This design was run with modified .lib files in place of the original ASAP7 PDK's. Gate delays, capacitances and power were changed (see the excerpt below), so these are not the results of the original ASAP7. The PDK's .lef, .gds and wire RC files are unchanged.

--- src/rtl/pattern_stim_pkg.sv ---
// Shared types and limits for the pattern stimulus driver and its shift lanes.
package pattern_stim_pkg;

  typedef enum logic [1:0] {
    IDLE  = 2'd0,
    DRIVE = 2'd1,
    RESP  = 2'd2
  } state_t;

  localparam int MAX_VEC_LEN = 64;
  localparam int MAX_SETTLE  = 255;

  // Index width for an n-entry range; never narrower than one bit.
  function automatic int idx_width(input int n);
    return (n <= 2) ? 1 : $clog2(n);
  endfunction

endpackage

--- src/rtl/stim_shift_lane.sv ---
// Loadable right-shift register; lsb_o presents the bit due to be driven next.
module stim_shift_lane #(
  parameter int VEC_LEN = 8
) (
  input  logic               clk_i,
  input  logic               rst_n_i,
  input  logic               load_i,
  input  logic [VEC_LEN-1:0] load_val_i,
  input  logic               shift_i,
  output logic               lsb_o
);

  logic [VEC_LEN-1:0] sr_q;

  always_ff @(posedge clk_i) begin
    if (!rst_n_i) begin
      sr_q <= '0;
    end else if (load_i) begin
      sr_q <= load_val_i;
    end else if (shift_i) begin
      sr_q <= sr_q >> 1;
    end
  end

  assign lsb_o = sr_q[0];

endmodule

--- src/rtl/pattern_stim_driver.sv ---
// Serialises stimulus word pairs onto a two-input netlist, holds each pair for
// SETTLE_CYC cycles, and gathers the sampled output into a response word.
module pattern_stim_driver
  import pattern_stim_pkg::*;
#(
  parameter int VEC_LEN    = 8,
  parameter int SETTLE_CYC = 2
) (
  input  logic               iccad_clk,
  input  logic               iccad_rst_n,
  input  logic [VEC_LEN-1:0] vec_a,
  input  logic [VEC_LEN-1:0] vec_b,
  input  logic               vec_valid,
  output logic               vec_ready,
  output logic               drv_inp1,
  output logic               drv_inp2,
  input  logic               dut_out,
  output logic [VEC_LEN-1:0] rsp_data,
  output logic               rsp_valid,
  input  logic               rsp_ready,
  output logic               busy,
  output state_t             dbg_state
);

  // Handshakes: a word moves on any rising edge where valid and ready are both
  // high; valid is never retracted by this block until that edge.
  localparam int BW = idx_width(VEC_LEN);
  localparam int SW = $clog2(SETTLE_CYC + 1);
  localparam logic [BW-1:0] LAST_BIT    = BW'(VEC_LEN - 1);
  localparam logic [SW-1:0] LAST_SETTLE = SW'(SETTLE_CYC - 1);

  if (VEC_LEN < 1 || VEC_LEN > MAX_VEC_LEN ||
      SETTLE_CYC < 1 || SETTLE_CYC > MAX_SETTLE) begin : g_bad_param
    $error("pattern_stim_driver: VEC_LEN or SETTLE_CYC out of range");
  end

  state_t             state_q;
  logic [SW-1:0]      settle_q;
  logic [BW-1:0]      bit_idx_q;
  logic [VEC_LEN-1:0] rsp_data_q;
  logic               rsp_valid_q;
  logic               vec_ready_q;
  logic               busy_q;
  logic               drv1_q;
  logic               drv2_q;

  logic accept;
  logic last_settle;
  logic advance;
  logic lane_a_lsb;
  logic lane_b_lsb;

  assign accept      = (state_q == IDLE) && vec_valid;
  assign last_settle = (settle_q == LAST_SETTLE);
  assign advance     = (state_q == DRIVE) && last_settle && (bit_idx_q != LAST_BIT);

  // Bit 0 goes straight to the drive flops, so the lanes hold only the rest.
  stim_shift_lane #(.VEC_LEN(VEC_LEN)) u_lane_a (
    .clk_i      (iccad_clk),
    .rst_n_i    (iccad_rst_n),
    .load_i     (accept),
    .load_val_i (vec_a >> 1),
    .shift_i    (advance),
    .lsb_o      (lane_a_lsb)
  );

  stim_shift_lane #(.VEC_LEN(VEC_LEN)) u_lane_b (
    .clk_i      (iccad_clk),
    .rst_n_i    (iccad_rst_n),
    .load_i     (accept),
    .load_val_i (vec_b >> 1),
    .shift_i    (advance),
    .lsb_o      (lane_b_lsb)
  );

  always_ff @(posedge iccad_clk) begin
    if (!iccad_rst_n) begin
      state_q     <= IDLE;
      settle_q    <= '0;
      bit_idx_q   <= '0;
      rsp_data_q  <= '0;
      rsp_valid_q <= 1'b0;
      vec_ready_q <= 1'b1;
      busy_q      <= 1'b0;
      drv1_q      <= 1'b0;
      drv2_q      <= 1'b0;
    end else begin
      case (state_q)
        IDLE: begin
          if (vec_valid) begin
            drv1_q      <= vec_a[0];
            drv2_q      <= vec_b[0];
            settle_q    <= '0;
            bit_idx_q   <= '0;
            vec_ready_q <= 1'b0;
            busy_q      <= 1'b1;
            state_q     <= DRIVE;
          end
        end
        DRIVE: begin
          if (last_settle) begin
            rsp_data_q[bit_idx_q] <= dut_out;
            settle_q              <= '0;
            if (bit_idx_q != LAST_BIT) begin
              bit_idx_q <= bit_idx_q + 1'b1;
              drv1_q    <= lane_a_lsb;
              drv2_q    <= lane_b_lsb;
            end else begin
              drv1_q      <= 1'b0;
              drv2_q      <= 1'b0;
              rsp_valid_q <= 1'b1;
              state_q     <= RESP;
            end
          end else begin
            settle_q <= settle_q + 1'b1;
          end
        end
        RESP: begin
          if (rsp_ready) begin
            rsp_valid_q <= 1'b0;
            vec_ready_q <= 1'b1;
            busy_q      <= 1'b0;
            state_q     <= IDLE;
          end
        end
        default: state_q <= IDLE;
      endcase
    end
  end

  assign vec_ready = vec_ready_q;
  assign drv_inp1  = drv1_q;
  assign drv_inp2  = drv2_q;
  assign rsp_data  = rsp_data_q;
  assign rsp_valid = rsp_valid_q;
  assign busy      = busy_q;
  assign dbg_state = state_q;

endmodule

--- config.mk ---
export PLATFORM = asap7
export DESIGN_NAME = pattern_stim_driver
export DESIGN_NICKNAME = d
export VERILOG_FILES = /design/src/rtl/pattern_stim_pkg.sv /design/src/rtl/stim_shift_lane.sv /design/src/rtl/pattern_stim_driver.sv
export SDC_FILE = /design/constraint.sdc
export NUM_CORES = 1
export LEC_CHECK = 0
export BC_NLDM_LIB_FILES = /design/modified/asap7sc7p5t_AO_RVT_FF_nldm_211120.lib /design/modified/asap7sc7p5t_INVBUF_RVT_FF_nldm_220122.lib /design/modified/asap7sc7p5t_OA_RVT_FF_nldm_211120.lib /design/modified/asap7sc7p5t_SIMPLE_RVT_FF_nldm_211120.lib /design/modified/asap7sc7p5t_SEQ_RVT_FF_nldm_220123.lib
export BUFFER_PORTS_ARGS = -buffer_cell BUFx2_ASAP7_75t_R
export CAP_MARGIN = 40
export CORE_MARGIN = 1
export CORE_UTILIZATION = 29
export CORNER = BC
export CTS_CLUSTER_SIZE = 16
export DETAILED_ROUTE_END_ITERATION = 12
export PLACE_DENSITY = 0.53
export SLEW_MARGIN = 10
export SYNTH_ARGS = -nofsm -noshare
export SYNTH_HDL_FRONTEND = slang
export SYNTH_HIERARCHICAL = 1
export SYNTH_MINIMUM_KEEP_SIZE = 0
export SYNTH_SLANG_ARGS = --single-unit
--- constraint.sdc ---
# times in ps, capacitances in fF
create_clock -name iccad_clk -period 350 [get_ports iccad_clk]
set_clock_uncertainty 20 [all_clocks]
set_input_delay 0 -clock iccad_clk [delete_from_list [all_inputs] [get_ports iccad_clk]]
set_output_delay 0 -clock iccad_clk [all_outputs]
set_load 5 [all_outputs]
--- asap7_excerpts/config.mk ---
# Excerpt of asap7/config.mk
# A value set with ?= is a default, which the design's own settings replace.
export DONT_USE_CELLS          = *x1p*_ASAP7* *xp*_ASAP7*
export DONT_USE_CELLS          += SDF* ICG*
export MIN_ROUTING_LAYER       ?= M2
export MIN_CLK_ROUTING_LAYER   ?= M4
export MAX_ROUTING_LAYER       ?= M7
--- asap7_excerpts/tech.lef ---
# Excerpt of asap7/lef/asap7_tech_1x_201209.lef
LAYER M1
  TYPE ROUTING ;
  DIRECTION VERTICAL ;
  PITCH 0.036 ;
  WIDTH 0.018 ;
END M1
LAYER M2
  TYPE ROUTING ;
  DIRECTION HORIZONTAL ;
  WIDTH 0.018 ;
  PITCH 0.045 0.036 ;
END M2
LAYER M3
  TYPE ROUTING ;
  DIRECTION VERTICAL ;
  PITCH 0.036 ;
  WIDTH 0.018 ;
END M3
LAYER M4
  TYPE ROUTING ;
  DIRECTION HORIZONTAL ;
  PITCH 0.048 ;
  WIDTH 0.024 ;
END M4
LAYER M5
  TYPE ROUTING ;
  DIRECTION VERTICAL ;
  PITCH 0.048 ;
  WIDTH 0.024 ;
END M5
LAYER M6
  TYPE ROUTING ;
  DIRECTION HORIZONTAL ;
  PITCH 0.064 ;
  WIDTH 0.032 ;
END M6
LAYER M7
  TYPE ROUTING ;
  DIRECTION VERTICAL ;
  PITCH 0.064 ;
  WIDTH 0.032 ;
  TYPE ROUTING ;
  DIRECTION VERTICAL ;
END M7
# Excerpt of asap7/lef/asap7sc7p5t_28_R_1x_220121a.lef
SITE asap7sc7p5t
  CLASS CORE ;
  SIZE 0.054 BY 0.270 ;
END asap7sc7p5t
--- asap7_excerpts/setRC.tcl ---
# Excerpt of asap7/setRC.tcl
# Resistance in kohm and capacitance in fF, per um of wire. Final timing uses extracted values instead.
set_layer_rc -layer M2 -resistance 4.62311E-02 -capacitance 1.84542E-01
set_layer_rc -layer M3 -resistance 3.63251E-02 -capacitance 1.53955E-01
set_layer_rc -layer M4 -resistance 2.03083E-02 -capacitance 1.89434E-01
set_layer_rc -layer M5 -resistance 1.93005E-02 -capacitance 1.71593E-01
set_layer_rc -layer M6 -resistance 1.18619E-02 -capacitance 1.76146E-01
set_layer_rc -layer M7 -resistance 1.25311E-02 -capacitance 1.47030E-01
set_wire_rc -signal -resistance 3.23151E-02 -capacitance 1.73323E-01
set_wire_rc -clock -resistance 5.13971E-02 -capacitance 1.44549E-01
--- asap7_excerpts/modified/cells.lib ---
/* modified .lib: these are not the original PDK's values */
/* Excerpt of the modified library that the flow read. Cells: for some kinds of gate, the type with
   the most instances after synthesis of the first run. It also covers part of the worst setup path
   after layout of the first run. Delay tables are given for some arcs of that path, cut to the rows
   and columns near its slews and loads. The other tables are samples, cut to their first index
   points. Units and nominal conditions, the same in each file, are given once. Everything else is
   left out. */
/* /design/modified/asap7sc7p5t_AO_RVT_FF_nldm_211120.lib (modified) */
library (asap7sc7p5t_AO_RVT_FF_nldm_211120) {
  delay_model : table_lookup;
  capacitive_load_unit (1,ff);
  leakage_power_unit : "1pW";
  time_unit : "1ps";
  voltage_unit : "1V";
  nom_voltage : 0.77;
  lu_table_template (delay_template_7x7_x1) {
    variable_1 : input_net_transition;
    variable_2 : total_output_net_capacitance;
  }
  cell (AO21x1_ASAP7_75t_R) {
    area : 0.08748;
    leakage_power () {
      value : 81.1949;
    }
    pin (Y) {
      direction : output;
      function : "(A1 * A2) + (B)";
      timing () {
        related_pin : "A1";
        timing_sense : positive_unate;
        timing_type : combinational;
        cell_rise (delay_template_7x7_x1) {
          index_1 ("5, 10");
          index_2 ("0.72, 1.44");
          values ( \
            "18.8274, 22.3007", \
            "20.168, 23.6469" \
          );
        }
      }
    }
    pin (A1) {
      direction : input;
      capacitance : 0.79981;
      rise_capacitance : 0.79981;
      fall_capacitance : 0.78896;
    }
    pin (A2) {
      direction : input;
      capacitance : 0.818083;
      rise_capacitance : 0.818083;
      fall_capacitance : 0.817861;
    }
    pin (B) {
      direction : input;
      capacitance : 0.818457;
      rise_capacitance : 0.808595;
      fall_capacitance : 0.818457;
    }
  }
}
/* /design/modified/asap7sc7p5t_INVBUF_RVT_FF_nldm_220122.lib (modified) */
library (asap7sc7p5t_INVBUF_RVT_FF_nldm_211120) {
  lu_table_template (delay_template_7x7_x1) {
    variable_1 : input_net_transition;
    variable_2 : total_output_net_capacitance;
  }
  power_lut_template (power_template_7x7_x1) {
    variable_1 : input_transition_time;
    variable_2 : total_output_net_capacitance;
  }
  cell (BUFx2_ASAP7_75t_R) {
    area : 0.0729;
    pin (Y) {
      direction : output;
      function : "A";
      timing () {
        related_pin : "A";
        timing_sense : positive_unate;
        timing_type : combinational;
        cell_rise (delay_template_7x7_x1) {
          index_1 ("10, 20");
          index_2 ("1.44, 2.88");
          values ( \
            "16.9625, 19.6846", \
            "20.1871, 22.8922" \
          );
        }
      }
    }
    pin (A) {
      direction : input;
      capacitance : 0.744384;
      rise_capacitance : 0.744384;
      fall_capacitance : 0.743951;
    }
  }
  cell (BUFx6f_ASAP7_75t_R) {
    area : 0.1458;
    leakage_power () {
      value : 310.507;
    }
    pin (Y) {
      direction : output;
      function : "A";
    }
    pin (A) {
      direction : input;
      capacitance : 1.71978;
      rise_capacitance : 1.71978;
      fall_capacitance : 1.71521;
    }
  }
  cell (INVx1_ASAP7_75t_R) {
    area : 0.04374;
    leakage_power () {
      value : 29.0284;
    }
    pin (Y) {
      direction : output;
      function : "!A";
      internal_power () {
        related_pin : "A";
        rise_power (power_template_7x7_x1) {
          index_1 ("5, 10, 20");
          index_2 ("0.72, 1.44, 2.88");
          values ( \
            "0.0921073, 0.094862, 0.0971223", \
            "0.0886835, 0.0903414, 0.0920193", \
            "0.0898794, 0.0905272, 0.0910677" \
          );
        }
      }
    }
    pin (A) {
      direction : input;
      capacitance : 0.847808;
      rise_capacitance : 0.847761;
      fall_capacitance : 0.847808;
    }
  }
  cell (INVx2_ASAP7_75t_R) {
    area : 0.05832;
    pin (Y) {
      direction : output;
      function : "!A";
      timing () {
        related_pin : "A";
        timing_sense : negative_unate;
        timing_type : combinational;
        cell_rise (delay_template_7x7_x1) {
          index_1 ("40, 80");
          index_2 ("2.88, 5.76, 11.52");
          values ( \
            "14.9511, 21.1601, 30.3434", \
            "20.1642, 28.4331, 40.8575" \
          );
        }
      }
    }
    pin (A) {
      direction : input;
      capacitance : 1.63736;
      rise_capacitance : 1.63617;
      fall_capacitance : 1.63736;
    }
  }
}
/* /design/modified/asap7sc7p5t_OA_RVT_FF_nldm_211120.lib (modified) */
library (asap7sc7p5t_OA_RVT_FF_nldm_211120) {
  lu_table_template (delay_template_7x7_x1) {
    variable_1 : input_net_transition;
    variable_2 : total_output_net_capacitance;
  }
  power_lut_template (power_template_7x7_x1) {
    variable_1 : input_transition_time;
    variable_2 : total_output_net_capacitance;
  }
  cell (OA211x2_ASAP7_75t_R) {
    area : 0.11664;
    leakage_power () {
      value : 113.166;
    }
    pin (Y) {
      direction : output;
      function : "(A1 * B * C) + (A2 * B * C)";
      timing () {
        related_pin : "A2";
        timing_sense : positive_unate;
        timing_type : combinational;
        cell_rise (delay_template_7x7_x1) {
          index_1 ("80, 160");
          index_2 ("1.44, 2.88");
          values ( \
            "47.3018, 51.5782", \
            "57.2077, 61.69" \
          );
        }
      }
      internal_power () {
        related_pin : "C";
        when : "(!A1 * A2 * B)";
        rise_power (power_template_7x7_x1) {
          index_1 ("5, 10, 20");
          index_2 ("1.44, 2.88");
          values ( \
            "0.183822, 0.188627", \
            "0.182117, 0.18676", \
            "0.180001, 0.183924" \
          );
        }
      }
    }
    pin (A1) {
      direction : input;
      capacitance : 0.643988;
      rise_capacitance : 0.6386;
      fall_capacitance : 0.643988;
    }
    pin (A2) {
      direction : input;
      capacitance : 0.678799;
      rise_capacitance : 0.67838;
      fall_capacitance : 0.678799;
    }
    pin (B) {
      direction : input;
      capacitance : 0.52005;
      rise_capacitance : 0.52005;
      fall_capacitance : 0.512046;
    }
    pin (C) {
      direction : input;
      capacitance : 0.532241;
      rise_capacitance : 0.532241;
      fall_capacitance : 0.522579;
    }
  }
}
/* /design/modified/asap7sc7p5t_SIMPLE_RVT_FF_nldm_211120.lib (modified) */
library (asap7sc7p5t_SIMPLE_RVT_FF_nldm_250407) {
  lu_table_template (delay_template_7x7) {
    variable_1 : input_net_transition;
    variable_2 : total_output_net_capacitance;
  }
  cell (AND2x4_ASAP7_75t_R) {
    area : 0.1458;
    pin (Y) {
      direction : output;
      function : "(A * B)";
      timing () {
        related_pin : "B";
        timing_sense : positive_unate;
        timing_type : combinational;
        cell_rise (delay_template_7x7) {
          index_1 ("20, 40");
          index_2 ("23.04, 46.08");
          values ( \
            "49.2671, 72.3542", \
            "54.6573, 77.7648" \
          );
        }
      }
    }
    pin (A) {
      direction : input;
      capacitance : 1.12829;
      rise_capacitance : 1.12829;
      fall_capacitance : 1.10568;
    }
    pin (B) {
      direction : input;
      capacitance : 1.0873;
      rise_capacitance : 1.08537;
      fall_capacitance : 1.0873;
    }
  }
  cell (AND3x1_ASAP7_75t_R) {
    area : 0.08748;
    cell_leakage_power : 47.7169;
    leakage_power () {
      value : 47.7169;
    }
    pin (Y) {
      direction : output;
      function : "(A * B * C)";
    }
    pin (A) {
      direction : input;
      capacitance : 0.653322;
      rise_capacitance : 0.652422;
      fall_capacitance : 0.653322;
    }
    pin (B) {
      direction : input;
      capacitance : 0.612447;
      rise_capacitance : 0.612447;
      fall_capacitance : 0.601276;
    }
    pin (C) {
      direction : input;
      capacitance : 0.645417;
      rise_capacitance : 0.645417;
      fall_capacitance : 0.633478;
    }
  }
  cell (NAND2x1_ASAP7_75t_R) {
    area : 0.08748;
    cell_leakage_power : 77.4042;
    leakage_power () {
      value : 77.4042;
    }
    pin (Y) {
      direction : output;
      function : "(!A) + (!B)";
      timing () {
        related_pin : "A";
        timing_sense : negative_unate;
        timing_type : combinational;
        cell_rise (delay_template_7x7) {
          index_1 ("5, 10, 20");
          index_2 ("0.72, 1.44");
          values ( \
            "8.14269, 10.2451", \
            "9.86368, 11.9786", \
            "12.909, 15.4254" \
          );
        }
      }
    }
    pin (A) {
      direction : input;
      capacitance : 1.03582;
      rise_capacitance : 1.03582;
      fall_capacitance : 1.0035;
    }
    pin (B) {
      direction : input;
      capacitance : 1.03733;
      rise_capacitance : 1.03578;
      fall_capacitance : 1.03733;
    }
  }
  cell (NOR2x1_ASAP7_75t_R) {
    area : 0.08748;
    cell_leakage_power : 44.4967;
    leakage_power () {
      value : 44.4967;
    }
    pin (Y) {
      direction : output;
      function : "(!A * !B)";
      timing () {
        related_pin : "A";
        timing_sense : negative_unate;
        timing_type : combinational;
        cell_rise (delay_template_7x7) {
          index_1 ("5, 10");
          index_2 ("0.72, 1.44");
          values ( \
            "7.55087, 9.65316", \
            "8.90717, 11.0766" \
          );
        }
      }
    }
    pin (A) {
      direction : input;
      capacitance : 1.1657;
      rise_capacitance : 1.12644;
      fall_capacitance : 1.1657;
    }
    pin (B) {
      direction : input;
      capacitance : 1.18148;
      rise_capacitance : 1.18148;
      fall_capacitance : 1.17939;
    }
  }
  cell (OR5x1_ASAP7_75t_R) {
    area : 0.11664;
    cell_leakage_power : 42.3513;
    leakage_power () {
      value : 42.3513;
    }
    pin (Y) {
      direction : output;
      function : "(A) + (B) + (C) + (D) + (E)";
      timing () {
        related_pin : "A";
        timing_sense : positive_unate;
        timing_type : combinational;
        cell_rise (delay_template_7x7) {
          index_1 ("5, 10");
          index_2 ("0.72, 1.44");
          values ( \
            "12.3118, 14.5115", \
            "13.8719, 16.0713" \
          );
        }
      }
    }
    pin (A) {
      direction : input;
      capacitance : 0.561667;
      rise_capacitance : 0.561667;
      fall_capacitance : 0.559782;
    }
    pin (B) {
      direction : input;
      capacitance : 0.517253;
      rise_capacitance : 0.505973;
      fall_capacitance : 0.517253;
    }
    pin (C) {
      direction : input;
      capacitance : 0.515269;
      rise_capacitance : 0.503442;
      fall_capacitance : 0.515269;
    }
    pin (D) {
      direction : input;
      capacitance : 0.515671;
      rise_capacitance : 0.502925;
      fall_capacitance : 0.515671;
    }
    pin (E) {
      direction : input;
      capacitance : 0.556033;
      rise_capacitance : 0.542474;
      fall_capacitance : 0.556033;
    }
  }
  cell (TIELOx1_ASAP7_75t_R) {
    area : 0.04374;
    cell_leakage_power : 1.56968;
    leakage_power () {
      value : 1.56968;
    }
    pin (L) {
      direction : output;
      function : "0";
    }
  }
}
/* /design/modified/asap7sc7p5t_SEQ_RVT_FF_nldm_220123.lib (modified) */
library (asap7sc7p5t_SEQ_RVT_FF_nldm_220123) {
  lu_table_template (delay_template_7x7) {
    variable_1 : input_net_transition;
    variable_2 : total_output_net_capacitance;
  }
  power_lut_template (passive_power_template_7x1) {
    variable_1 : input_transition_time;
  }
  cell (DFFHQNx1_ASAP7_75t_R) {
    area : 0.2916;
    leakage_power () {
      value : 213.991;
    }
    pin (QN) {
      direction : output;
      function : "IQN";
      timing () {
        related_pin : "CLK";
        timing_sense : non_unate;
        timing_type : rising_edge;
        cell_fall (delay_template_7x7) {
          index_1 ("10, 20, 40, 80");
          index_2 ("2.88, 5.76");
          values ( \
            "72.3996, 87.2827", \
            "76.9522, 91.8402", \
            "83.5377, 98.4253", \
            "92.2244, 107.125" \
          );
        }
      }
    }
    pin (CLK) {
      direction : input;
      capacitance : 0.600311;
      rise_capacitance : 0.595066;
      fall_capacitance : 0.600311;
      internal_power () {
        when : "(!D * !QN)";
        fall_power (passive_power_template_7x1) {
          index_1 ("5, 10, 20");
          values ( \
            "0.635046, 0.62992, 0.625358" \
          );
        }
      }
    }
    pin (D) {
      direction : input;
      capacitance : 0.714552;
      rise_capacitance : 0.714552;
      fall_capacitance : 0.712144;
    }
    ff (IQN,IQNN) {
      clocked_on : "CLK";
      next_state : "!D";
    }
  }
}
The following results are with the modified .lib, not the original.
## Yosys cells after proc, flatten, opt, wreduce, memory -nomap -nowiden

Cells that the tools add are included.

- Flip-flop bits (word level): 34
- Latch bits: 0
- RAM bits: 0
- Bits in read-only memories: 0
- Output and inout bits: 15
- Logic and storage cells: 76
- Memories: 0

- $add $sub $neg: 2
- $mul: 0
- Div/mod/pow operators: 0
- $lt $le $gt $ge: 2
- Eq/ne operators: 9
- Shifts and indexed selects: 0
- Multiplexer cells: 36
- Bitwise operators: 0
- Reductions and logical operators: 16

Operators by type and width:

| operator | count |
|---|---|
| $mux 7 | 4 |
| $mux 1 | 13 |
| $mux 2 | 6 |
| $reduce_and 4->1 | 3 |
| $pmux 1 s2 | 5 |
| $mux 3 | 3 |
| $bwmux 8 | 1 |
| $ne 2x2->1 const B | 4 |
| $reduce_bool 2->1 | 4 |
| $pmux 2 s3 | 1 |
| $pmux 3 s2 | 1 |
| $reduce_and 3->1 | 2 |
| $eq 2x1->1 const B | 2 |
| $logic_and 1x1->1 | 4 |
| $lt 3x4->1 const B | 1 |
| $pmux 2 s2 | 1 |
| $reduce_and 2->1 | 2 |
| $add 3x1->3 const B | 1 |
| $demux 1 s3 | 1 |
| $ge 3x1->1 const B | 1 |
| $ne 3x3->1 const B | 1 |
| $add 2x1->2 const B | 1 |
| $eq 2x2->1 const B | 1 |
| $logic_not 2->1 | 1 |
| $ne 2x1->1 const B | 1 |

## Logic depth before layout (Yosys ltp)

Gate-level depths: netlist of the first run.

- Depth in word-level cells: 5
- Depth in mapped cells: 7
- Depth with buffers taken out: 6

## Cells and area by module

Netlist of the first run, hierarchy kept.

By module, submodules not included:

| module | times used | cells each | area each (sq um) | sequential area each (sq um) |
|---|---|---|---|---|
| pattern_stim_driver | 1 | 116 | 14.230 | 5.832 |
| stim_shift_lane | 2 | 48 | 5.803 | 2.333 |

## Least setup slack after synthesis of the first run

No wires, ideal clock.

- Kind: flip-flop to flip-flop
- Start point: register state_q[1], in the netlist dbg_state[1]
- End point: register u_lane_a.sr_q[4]
- Library setup time: 18.0 ps
- Arrival time: 323.5 ps
- Slack: -11.5 ps
- Cell stages (with the launch flop): 7
- Path buffers: 1
- Period minus slack after synthesis: 361.5 ps
- Cell sequence: DFFHQNx1 AND4x1 AND2x2 BUFx6f NOR2x1 AO21x1 AO21x2

- Cells in the longest elaborated chain, start to end: 4
- Elaborated cells on any way between the ends: 7
- Classes of those cells: eq/ne: 1; mux: 1; reduce/logical: 5

RTL lines:

| what | RTL line | text |
|---|---|---|
| start, declared | pattern_stim_driver.sv:37 | `state_t state_q;` |
| start signal, assigned | pattern_stim_driver.sv:78 | `state_q <= IDLE;` |
| start signal, assigned | pattern_stim_driver.sv:97 | `state_q <= DRIVE;` |
| start signal, assigned | pattern_stim_driver.sv:112 | `state_q <= RESP;` |
| $eq 2x1->1 | pattern_stim_driver.sv:55 | `assign advance = (state_q == DRIVE) && last_settle && (bit_idx_q != LAST_BIT);` |
| $logic_and 1x1->1 (2 in series) | pattern_stim_driver.sv:55 |  |
| net advance | pattern_stim_driver.sv:49 | `logic advance;` |
| $reduce_bool 2->1 (no source line) | n/a |  |
| end signal, assigned | stim_shift_lane.sv:19 | `sr_q <= load_val_i;` |
| end signal, assigned | stim_shift_lane.sv:21 | `sr_q <= sr_q >> 1;` |
| end, declared | stim_shift_lane.sv:13 | `logic [VEC_LEN-1:0] sr_q;` |

The timed path passes the listed nets, and every way through them passes these cells.
A chain may end at the register's enable or synchronous reset.

## Worst setup path in the final report of the first run

- Start point: register state_q[0], in the netlist dbg_state[0]
- End point: register u_lane_a.sr_q[5]

The elaborated chain is that of the path after synthesis.

## The excerpt's cells in the synthesized netlist of the first run

Cells by type:

| cell | count | total area (sq um) |
|---|---|---|
| DFFHQNx1 | 36 | 10.498 |
| INVx1 | 35 | 1.531 |
| AND3x1 | 17 | 1.487 |
| AO21x1 | 17 | 1.487 |
| OA211x2 | 15 | 1.750 |
| NOR2x1 | 11 | 0.962 |
| NAND2x1 | 9 | 0.787 |
| OR5x1 | 6 | 0.700 |
| BUFx6f | 3 | 0.437 |
| BUFx2 | 3 | 0.219 |
| INVx2 | 1 | 0.058 |
| TIELOx1 | 1 | 0.044 |
| other types (17) | 58 | 5.876 |
| all cells | 212 | 25.836 |

## Cell delays on the worst setup path of the routed design of the first run

With extracted wires. A load is pins plus wire; the timer also models wire resistance, so a delay can differ from the table's value at that load.

- Kind: flip-flop to flip-flop
- Clock arrival at the launching flip-flop: 49.2 ps

Arcs:

| cell | arc | edges | wire delay to the input (ps) | input transition (ps) | output load (fF) | arc delay (ps) |
|---|---|---|---|---|---|---|
| DFFHQNx1 | CLK->QN | rise->fall | 0.0 | 34.7 | 3.88 | 86.8 |
| INVx2 | A->Y | fall->rise | 0.3 | 51.1 | 7.69 | 26.4 |
| AND4x1 | D->Y | rise->rise | 0.5 | 35.0 | 2.20 | 44.5 |
| AND2x4 | B->Y | rise->rise | 0.2 | 30.1 | 30.28 | 56.2 |
| OA211x2 | A2->Y | rise->rise | 4.8 | 80.4 | 0.97 | 45.9 |
| OA21x2 | A2->Y | rise->rise | 0.1 | 14.9 | 0.78 | 24.3 |
| BUFx2 | A->Y | rise->rise | 0.1 | 12.9 | 0.79 | 16.7 |

- Arrival time: 356.0 ps
- Data required time: 368.3 ps
- Slack: 12.2 ps

The following results are with the modified .lib, not the original.
==> results.toml, run 1 <==
[drt]
ant_nets = 0
vias = 2182
routed_wl_um = 510
viasPerCell = 5.61
initialDrtViolationCount = 85
avgRoutedWirePerCell_um = 1.31
drc = 0
firstDrtPassIters = 3

[timing]
rsz0062_at_grt = "no"
final-max-slew-violation-count = 0
period_needed_ps = 338
fmax_mhz = 2960
tightest_slew_ps = 126
hold_viol = 0
slew_headroom_pct = 60.6
post-route-period-util_pct = 96.5
fin_tns_setup_ps = 0
setup_viol = 0

[global_route]
grt_max_degree = 40
use_m4_pct = 1.95
grt_overflow = 0
grt.m2_usage_pct = 9.89
grt_use_total_pct = 4.86
grt_pass1_wl_um = 858
grt_pass1_vias = 2132
use_m3_pct = 10.1
grt-busiest-layer = "M3"

[layout]
final_util_pct = 41.8
n_antenna_cell = 0
multi_input_area_um2 = 12.8
fillers = 491
fin_nets = 341
area_growth_pct = 39.6
drive_above_1_share_pct = 53.3
regArea_um2 = 10.5

[logic_synthesis]
ys_types = 29
synth_top_area_cell = "DFFHQNx1"
synth_cells = 212
netlist_top_cells_count = "DFFHQNx1, INVx1, AND3x1, AO21x1, OA211x2"
syn_avg_cell_area_um2 = 0.122
ys_dominant_reg_cell = "DFFHQNx1"
ys_warn_count = 34
synthMostInstantiatedCell = "DFFHQNx1"
yosys-top-cells-area = "DFFHQNx1, OA211x2, INVx1"
synth-seq-area-share_pct = 40.6
ys_ff_latch = 36
async_reset_ff_share_pct = 0
syn_area_um2 = 25.8
synth_top_area_share_pct = 40.6

[clocking]
cts-htree-levels = 2
cts_tree = "built"
clkSinkCount = 36
insertion_delay_ps = 50
root_buffer = "BUFx2"
path_clk_slew_ps = 35
postCtsHoldBufs = 66
ctsResizeCount = 0
numCtsBuffers = 5
postCtsSetupBuffers = 0
clockBufferDepth = 2

[outcome]
outcome = "completed"

[power]
comb_power_share_pct = 18.8
switching_share_pct = 32.1
cellPowerDensity_nw_per_um2 = 8520
p_int_w = 0.000209
leakagePower_nw = 26.3
p_sw_w = 0.0000987
pwr-share-clk_pct = 33.5
seq_power_share_pct = 47.7
peakVddDrop_uv = 1780

[floorplanning]
die_y_um = 11.4
dieArea_um2 = 131
start_util_pct = 30.0
num_rows = 34
core_um2 = 86.3
ios = 36
die_w_um = 11.4

[critical_path]
arrival_ps = 356
worst-setup-path-type = "register to register"
crit_required_ps = 368
cp-start-kind = "register"
cp-end-kind = "register"
worstPathMaxFanout = 30

[flow_run]
max_cap_violations = 0

[place]
routabilityCongestion = 0.531
place_hpwl_um = 341
io_buffers = 35

[worst_hold_path]
hold_path.class = "input port to register"
## kinds of logic (layout without fill, tap and decap cells)
family          count (synthesis)  count (layout)  synth area share [%]
compound gates                 53              53                  21.6
buf+inv                        46             154                  9.99
flops                          36              36                  40.6
other cells                     1               2                 0.169
simple gates                   76              76                  27.7
## cell type report
class                           instances  share of cell area, %
Timing Repair Buffer                  108                   22.1
Tie cell                                2                  0.243
Sequential cell                        36                   29.1
Tap cell                               68                   5.50
Inverter                               38                   4.85
Multi-Input combinational cell        129                   35.4
Clock buffer                            8                   2.79
## power groups by stage
stage               combinational (W)  sequential (W)  clock (W)
detailed placement          0.0000460        0.000152          0
finish                      0.0000577        0.000147   0.000103
global route                0.0000609        0.000147   0.000109
CTS                         0.0000577        0.000147   0.000104
global placement            0.0000460        0.000152          0
floorplan                   0.0000363        0.000152          0
## routing by layer
metal / up-vias / routed length (um)
M1: 940 / -
M2: 1142 / 209
M3: 78 / 254
M4: 22 / 31
M5: 0 / 15
M6: 0 / 0
M7: - / 0
## through the flow
| stage | worst slack (ps) | area, um2 | power [W] | hold slack [ps] | instances |
|---|---|---|---|---|---|
| floorplan | 15.0 | 26.0 | 0.000188 | -21.2 | 213 |
| detailed placement | 30.7 | 30.2 | 0.000198 | 11.9 | 314 |
| finish | 12.2 | 36.1 | 0.000307 | 2.30 | 389 |
| global placement | 33.3 | 30.2 | 0.000198 | 11.4 | 314 |
| global route | 1.92 | 36.1 | 0.000317 | 1.91 | 389 |
| CTS | 14.0 | 36.0 | 0.000309 | 0.638 | 388 |
## flip-flops by register name, indices dropped and copies added (netlist names), 2 cells and up
| register | flops |
|---|---|
| u_lane_b/sr_q | 8 |
| settle_q | 2 |
| rsp_data | 8 |
| u_lane_a/sr_q | 8 |
| bit_idx_q | 3 |
| dbg_state | 2 |
## worst paths after layout
path / startpoint / endpoint / slack [ps] / cells past startpoint
min reg2reg: vec_ready / vec_ready / 46 / 1
max: dbg_state[0] / u_lane_a/sr_q[5] / 12 / 6
min: vec_a[5] / u_lane_a/sr_q[4] / 2 / 6
max reg2reg: dbg_state[0] / u_lane_a/sr_q[5] / 12 / 6
## placed cells by master, fill, tap and decap left out, drive strengths merged
| cell type | synthesis | routed |
|---|---|---|
| OR3 | 9 | 9 |
| DFFHQN | 36 | 36 |
| OR4 | 1 | 1 |
| AND3 | 17 | 17 |
| AND5 | 1 | 1 |
| AND2 | 13 | 13 |
| OAI21 | 1 | 1 |
| AOI221 | 1 | 1 |
| AO21 | 21 | 21 |
| OA211 | 15 | 15 |
| AO22 | 1 | 1 |
| BUF | 8 | 116 |
| OA21 | 13 | 13 |
| INV | 38 | 38 |
| NAND2 | 9 | 9 |
| OR2 | 1 | 1 |
| TIELO | 1 | 2 |
| AND4 | 8 | 8 |
| OR5 | 6 | 6 |
| AO221 | 1 | 1 |
| NOR2 | 11 | 11 |
## worst max-delay path: stages (launching register included)
cell	delay [ps]
DFFHQNx1	87
INVx2	26
AND4x1	45
AND2x4	56
OA211x2	46
OA21x2	24
BUFx2	17
No activity file was read; power rests on OpenSTA's default activity.
==> inputs of run 2 (changes only) <==
- ABC_AREA: unset -> 1
- PLACE_DENSITY: 0.53 -> 0.52
The following results are with the modified .lib, not the original.
==> results.toml, run 2 <==
[timing]
slew_headroom_pct = 70.7
period_needed_ps = 337
post-route-period-util_pct = 96.3
rsz0062_at_grt = "no"
setup_viol = 0
hold_viol = 0
final-max-slew-violation-count = 0
fmax_mhz = 2970
fin_tns_setup_ps = 0
tightest_slew_ps = 93.8

[logic_synthesis]
async_reset_ff_share_pct = 0
synthMostInstantiatedCell = "NAND2x1"
ys_warn_count = 34
ys_ff_latch = 36
synth-seq-area-share_pct = 31.1
ys_dominant_reg_cell = "DFFHQNx1"
syn_avg_cell_area_um2 = 0.118
syn_area_um2 = 33.7
ys_types = 23
synth_top_area_cell = "DFFHQNx1"
synth_top_area_share_pct = 31.1
synth_cells = 287
netlist_top_cells_count = "NAND2x1, INVx1, NOR2x1, DFFHQNx1, NAND3x1"
yosys-top-cells-area = "DFFHQNx1, NAND2x1, NAND3x1"

[layout]
finalNonFillerCells = 494
fin_nets = 436
regArea_um2 = 10.5
final_cell_mix = "BUFx2, NAND2x1, INVx1, NOR2x1, DFFHQNx1"
fillers = 601
layout_commonest_cell = "BUFx2"
multi_input_area_um2 = 19.5
n_antenna_cell = 0
area_growth_pct = 35.7
drive_above_1_share_pct = 38.9

[clocking]
path_clk_slew_ps = 23
postCtsSetupBuffers = 0
clockBufferDepth = 2
clkSinkCount = 36
cts-htree-levels = 2
insertion_delay_ps = 52
root_buffer = "BUFx4"
numCtsBuffers = 5
cts_tree = "built"

[drt]
routed_wl_um = 577
initialDrtViolationCount = 32
wl_m4_um = 33
drt-m2-wl_um = 240
routed.top_layer = "M5"
viasPerCell = 4.79
ant_nets = 0
vias = 2367
wl_m3_um = 277
avgRoutedWirePerCell_um = 1.17
firstDrtPassIters = 2
drc = 0

[global_route]
grt_max_degree = 25
grt_pass1_vias = 2522
grt_overflow = 0
grt_pass1_wl_um = 1030
grt_use_total_pct = 4.73

[worst_hold_path]
min_from = "vec_valid"
hold_depth = 8
hold_path.class = "input port to register"

[place]
io_buffers = 35
routabilityCongestion = 0.481
place_hpwl_um = 420
place_inst = 400

[floorplanning]
ios = 36
core_um2 = 113
die_w_um = 12.8
dieArea_um2 = 163
start_util_pct = 29.8
die_y_um = 12.8
num_rows = 39

[power]
design_power_total_w = 0.000369
leakagePower_nw = 32.7
peakVddDrop_uv = 2390
cellPowerDensity_nw_per_um2 = 8070

[critical_path]
r2r-end = "u_lane_a/sr_q[3]"
cp-start-kind = "register"
arrival_ps = 371
worstPathMaxFanout = 17
cp-end-kind = "register"
critPathCapture = "u_lane_a/sr_q[3]"
r2r_slack_ps = 13
rr_startpoint = "dbg_state[0]"
crit_required_ps = 384
rr_worst_depth = 9
startpoint = "dbg_state[0]"
worst-setup-path-type = "register to register"

[outcome]
outcome = "completed"

[flow_run]
max_cap_violations = 0
## run 2: cell count changes after synthesis, moves of 7 or more
cell     delta
AND2x2     -10
AND4x1      -7
NOR2x1     +32
NAND3x1    +31
NAND2x1    +64
INVx1      +18
AND3x1     -15
NOR2x2      +7
OA21x2     -12
AO21x1     -15
OA211x2    -15
## run 2: worst min path at each step
stage	endpoint	slack, ps
3_5_place_dp	rsp_data[7]	3
2_1_floorplan	u_lane_a/sr_q[0]	-23
4_1_cts	bit_idx_q[2]	0.08
6_report	bit_idx_q[2]	0.1
5_1_grt	u_lane_a/sr_q[1]	4
3_3_place_gp	rsp_data[7]	3
## run 2: logic make-up after synthesis
family                 share of synthesized area [%]
and+or+nand+nor                                 52.7
buffers and inverters                           11.1
DFF                                             31.1
AOI/OAI and AO/OA                               4.97
other                                          0.130
## run 2: report_power, final
group / total [W] / switching (W) / leakage, nW / internal [W]
Combinational: 0.000106 / 0.0000721 / 23.1 / 0.0000335
Sequential: 0.000150 / 0.00000566 / 8.37 / 0.000144
Clock: 0.000114 / 0.0000645 / 1.18 / 0.0000496
Total: 0.000369 / 0.000142 / 32.7 / 0.000227
## run 2: timing repair
| action | 4_1_cts | 5_1_grt |
|---|---|---|
| endpoints found under the hold margin | 34 | 0 |
| resized for setup | 0 | 2 |
| hold buffers | 86 | 0 |
| setup endpoints to repair | 0 | 10 |
## run 2: critical path, cell delays in order (launching register included)
cell,delay (ps)
DFFHQNx1,95
NAND3x1,48
INVx2,51
BUFx3,43
NAND2x1,15
BUFx2,19
NAND3x1,9
NAND2x1,10
BUFx2,20
INVx1,6
## run 2: area by class of cell
| type | instances | area share (%) |
|---|---|---|
| Clock buffer | 8 | 2.52 |
| Tap cell | 78 | 4.97 |
| Tie cell | 2 | 0.191 |
| Sequential cell | 36 | 23.0 |
| Inverter | 60 | 6.12 |
| Timing Repair Buffer | 128 | 20.6 |
| Multi-Input combinational cell | 182 | 42.6 |
## run 2: metrics by stage
| stage | setup slack [ps] | instance area [um2] | utilization [%] | hold slack, ps |
|---|---|---|---|---|
| after CTS | 4.08 | 45.7 | 40.4 | 0.0833 |
| after global routing | 1.28 | 45.8 | 40.4 | 4.36 |
| final | 12.8 | 45.8 | 40.4 | 0.140 |
| after detailed placement | 17.6 | 38.3 | 33.8 | 3.12 |
| after floorplan | 28.5 | 33.8 | - | -23.3 |
| after global placement | 21.3 | 38.3 | 33.8 | 2.51 |
## run 2: routing by layer
layer / GRT usage (%) / vias to the layer above
M3: 9.64 / 55
M1: - / 1095
M4: 1.65 / 27
M5: 1.98 / 0
M2: 9.84 / 1190
M6: 0 / 0
M7: 0 / -
==> inputs of run 3 (changes only) <==
- BUFFER_PORTS_ARGS: -buffer_cell BUFx2_ASAP7_75t_R -> -buffer_cell BUFx3_ASAP7_75t_R
- CTS_CLUSTER_DIAMETER: unset -> 50
The following results are with the modified .lib, not the original.
==> results.toml, run 3 (synthesis gave the netlist of run 2 again) <==
[outcome]
outcome = "completed"

[floorplanning]
start_util_pct = 29.8
die_w_um = 12.8
die_y_um = 12.8
core_um2 = 113
num_rows = 39
dieArea_um2 = 163
ios = 36

[critical_path]
crit_buf_inv = 5
worst-setup-path-type = "register to register"
crit_family = "buffers and inverters"
path_cells = "NAND3x1 -> INVx2 -> BUFx3 -> NAND2x1 -> BUFx2 -> NAND3x1 -> BUFx2 -> NAND2x1 -> INVx1"
worstPathMaxFanout = 17
crit_required_ps = 382
r2r_slack_ps = 9
cpPeakStageDelay_ps = 94
cp-start-kind = "register"
arrival_ps = 372
cp-end-kind = "register"
crit_slowest_cell = "DFFHQNx1"

[layout]
area_growth_pct = 35.3
multi_input_area_um2 = 19.5
n_antenna_cell = 0
regArea_um2 = 10.5
layout_commonest_cell = "BUFx2"
final_cell_mix = "BUFx2, NAND2x1, INVx1, NOR2x1, BUFx3"
finalNonFillerCells = 490
fin_nets = 432
drive_above_1_share_pct = 38.3
fillers = 612
final_util_pct = 40.3

[clocking]
path_clk_slew_ps = 21
cts-htree-levels = 2
clockBufferDepth = 2
root_buffer = "BUFx4"
cts_tree = "built"
clkSinkCount = 36
postCtsSetupBuffers = 0
insertion_delay_ps = 51
numCtsBuffers = 5

[timing]
slew_headroom_pct = 61.2
setup_viol = 0
rsz0062_at_grt = "no"
final-max-slew-violation-count = 0
tightest_slew_ps = 124
period_needed_ps = 341
hold_viol = 0
fmax_mhz = 2940
setup_ws_ps = 9.31
post-route-period-util_pct = 97.3
fin_tns_setup_ps = 0

[global_route]
grt_max_degree = 25
grt_pass1_wl_um = 1060
grt_use_total_pct = 4.90
grt_pass1_vias = 2551
grt_overflow = 0

[drt]
vias = 2401
firstDrtPassIters = 2
routed_wl_um = 600
initialDrtViolationCount = 23
drc = 0
avgRoutedWirePerCell_um = 1.22
ant_nets = 0
viasPerCell = 4.90

[place]
io_buffers = 35
pre_cts_ws_ps = 16.4
place_hpwl_um = 420
place_inst = 399
routabilityCongestion = 0.480

[worst_hold_path]
hold_path.class = "input port to register"

[power]
leakagePower_nw = 32.8
peakVddDrop_uv = 2340
cellPowerDensity_nw_per_um2 = 7650

[flow_run]
max_cap_violations = 0
## run 3: cell types whose count changed in the layout (fill, tap and decap cells not counted)
cell	previous run	this run
BUFx2	121	85
BUFx12	2	0
BUFx3	7	41
## run 3: power breakdown
part	internal, W	switching [W]	leakage (nW)
logic	0.0000351	0.0000729	23.7
registers	0.000144	0.00000557	8.37
clock network	0.0000315	0.0000601	0.737
## run 3: cell type report
cell class	instances	share of cell area, %
Multi-Input combinational cell	182	42.7
Clock buffer	8	1.82
Tap cell	78	4.98
Sequential cell	36	23.0
Timing Repair Buffer	124	21.1
Inverter	60	6.13
Tie cell	2	0.192
## run 3: final timing paths
path              cells after the start          from                to
setup / recovery                      9  dbg_state[0]  u_lane_a/sr_q[3]
hold / removal                        8     vec_valid      bit_idx_q[2]
setup reg to reg                      9  dbg_state[0]  u_lane_a/sr_q[3]
hold reg to reg                       1          busy              busy
## run 3: what timing repair did
| action | 4_1_cts | 5_1_grt |
|---|---|---|
| resized for setup | 0 | 2 |
| endpoints found under the hold margin | 36 | 0 |
| hold buffers | 83 | 0 |
| endpoints found under the setup margin | 0 | 9 |
## run 3: worst reg2reg max path, stage delays in order, from the launching register on
cell and delay, ps:
DFFHQNx1 94, NAND3x1 49, INVx2 51, BUFx3 50, NAND2x1 16, BUFx2 19, NAND3x1 8, BUFx2 18
NAND2x1 8, INVx1 8
## run 3: routing by layer
layer / wire length, um / track usage, % / up-vias
M1: - / - / 1087
M7: 0 / 0 / -
M4: 31 / 1.58 / 28
M3: 297 / 10.5 / 61
M6: 0 / 0 / 0
M5: 24 / 1.81 / 0
M2: 246 / 9.94 / 1225
## run 3: per-stage QoR
step	power (W)	cell area (um2)	hold slack, ps
after floorplan	0.000231	33.8	-23.3
after global placement	0.000246	38.7	5.38
after detailed placement	0.000246	38.7	5.27
after CTS	0.000353	45.6	0.270
after global routing	0.000363	45.7	2.83
final	0.000349	45.7	0.466
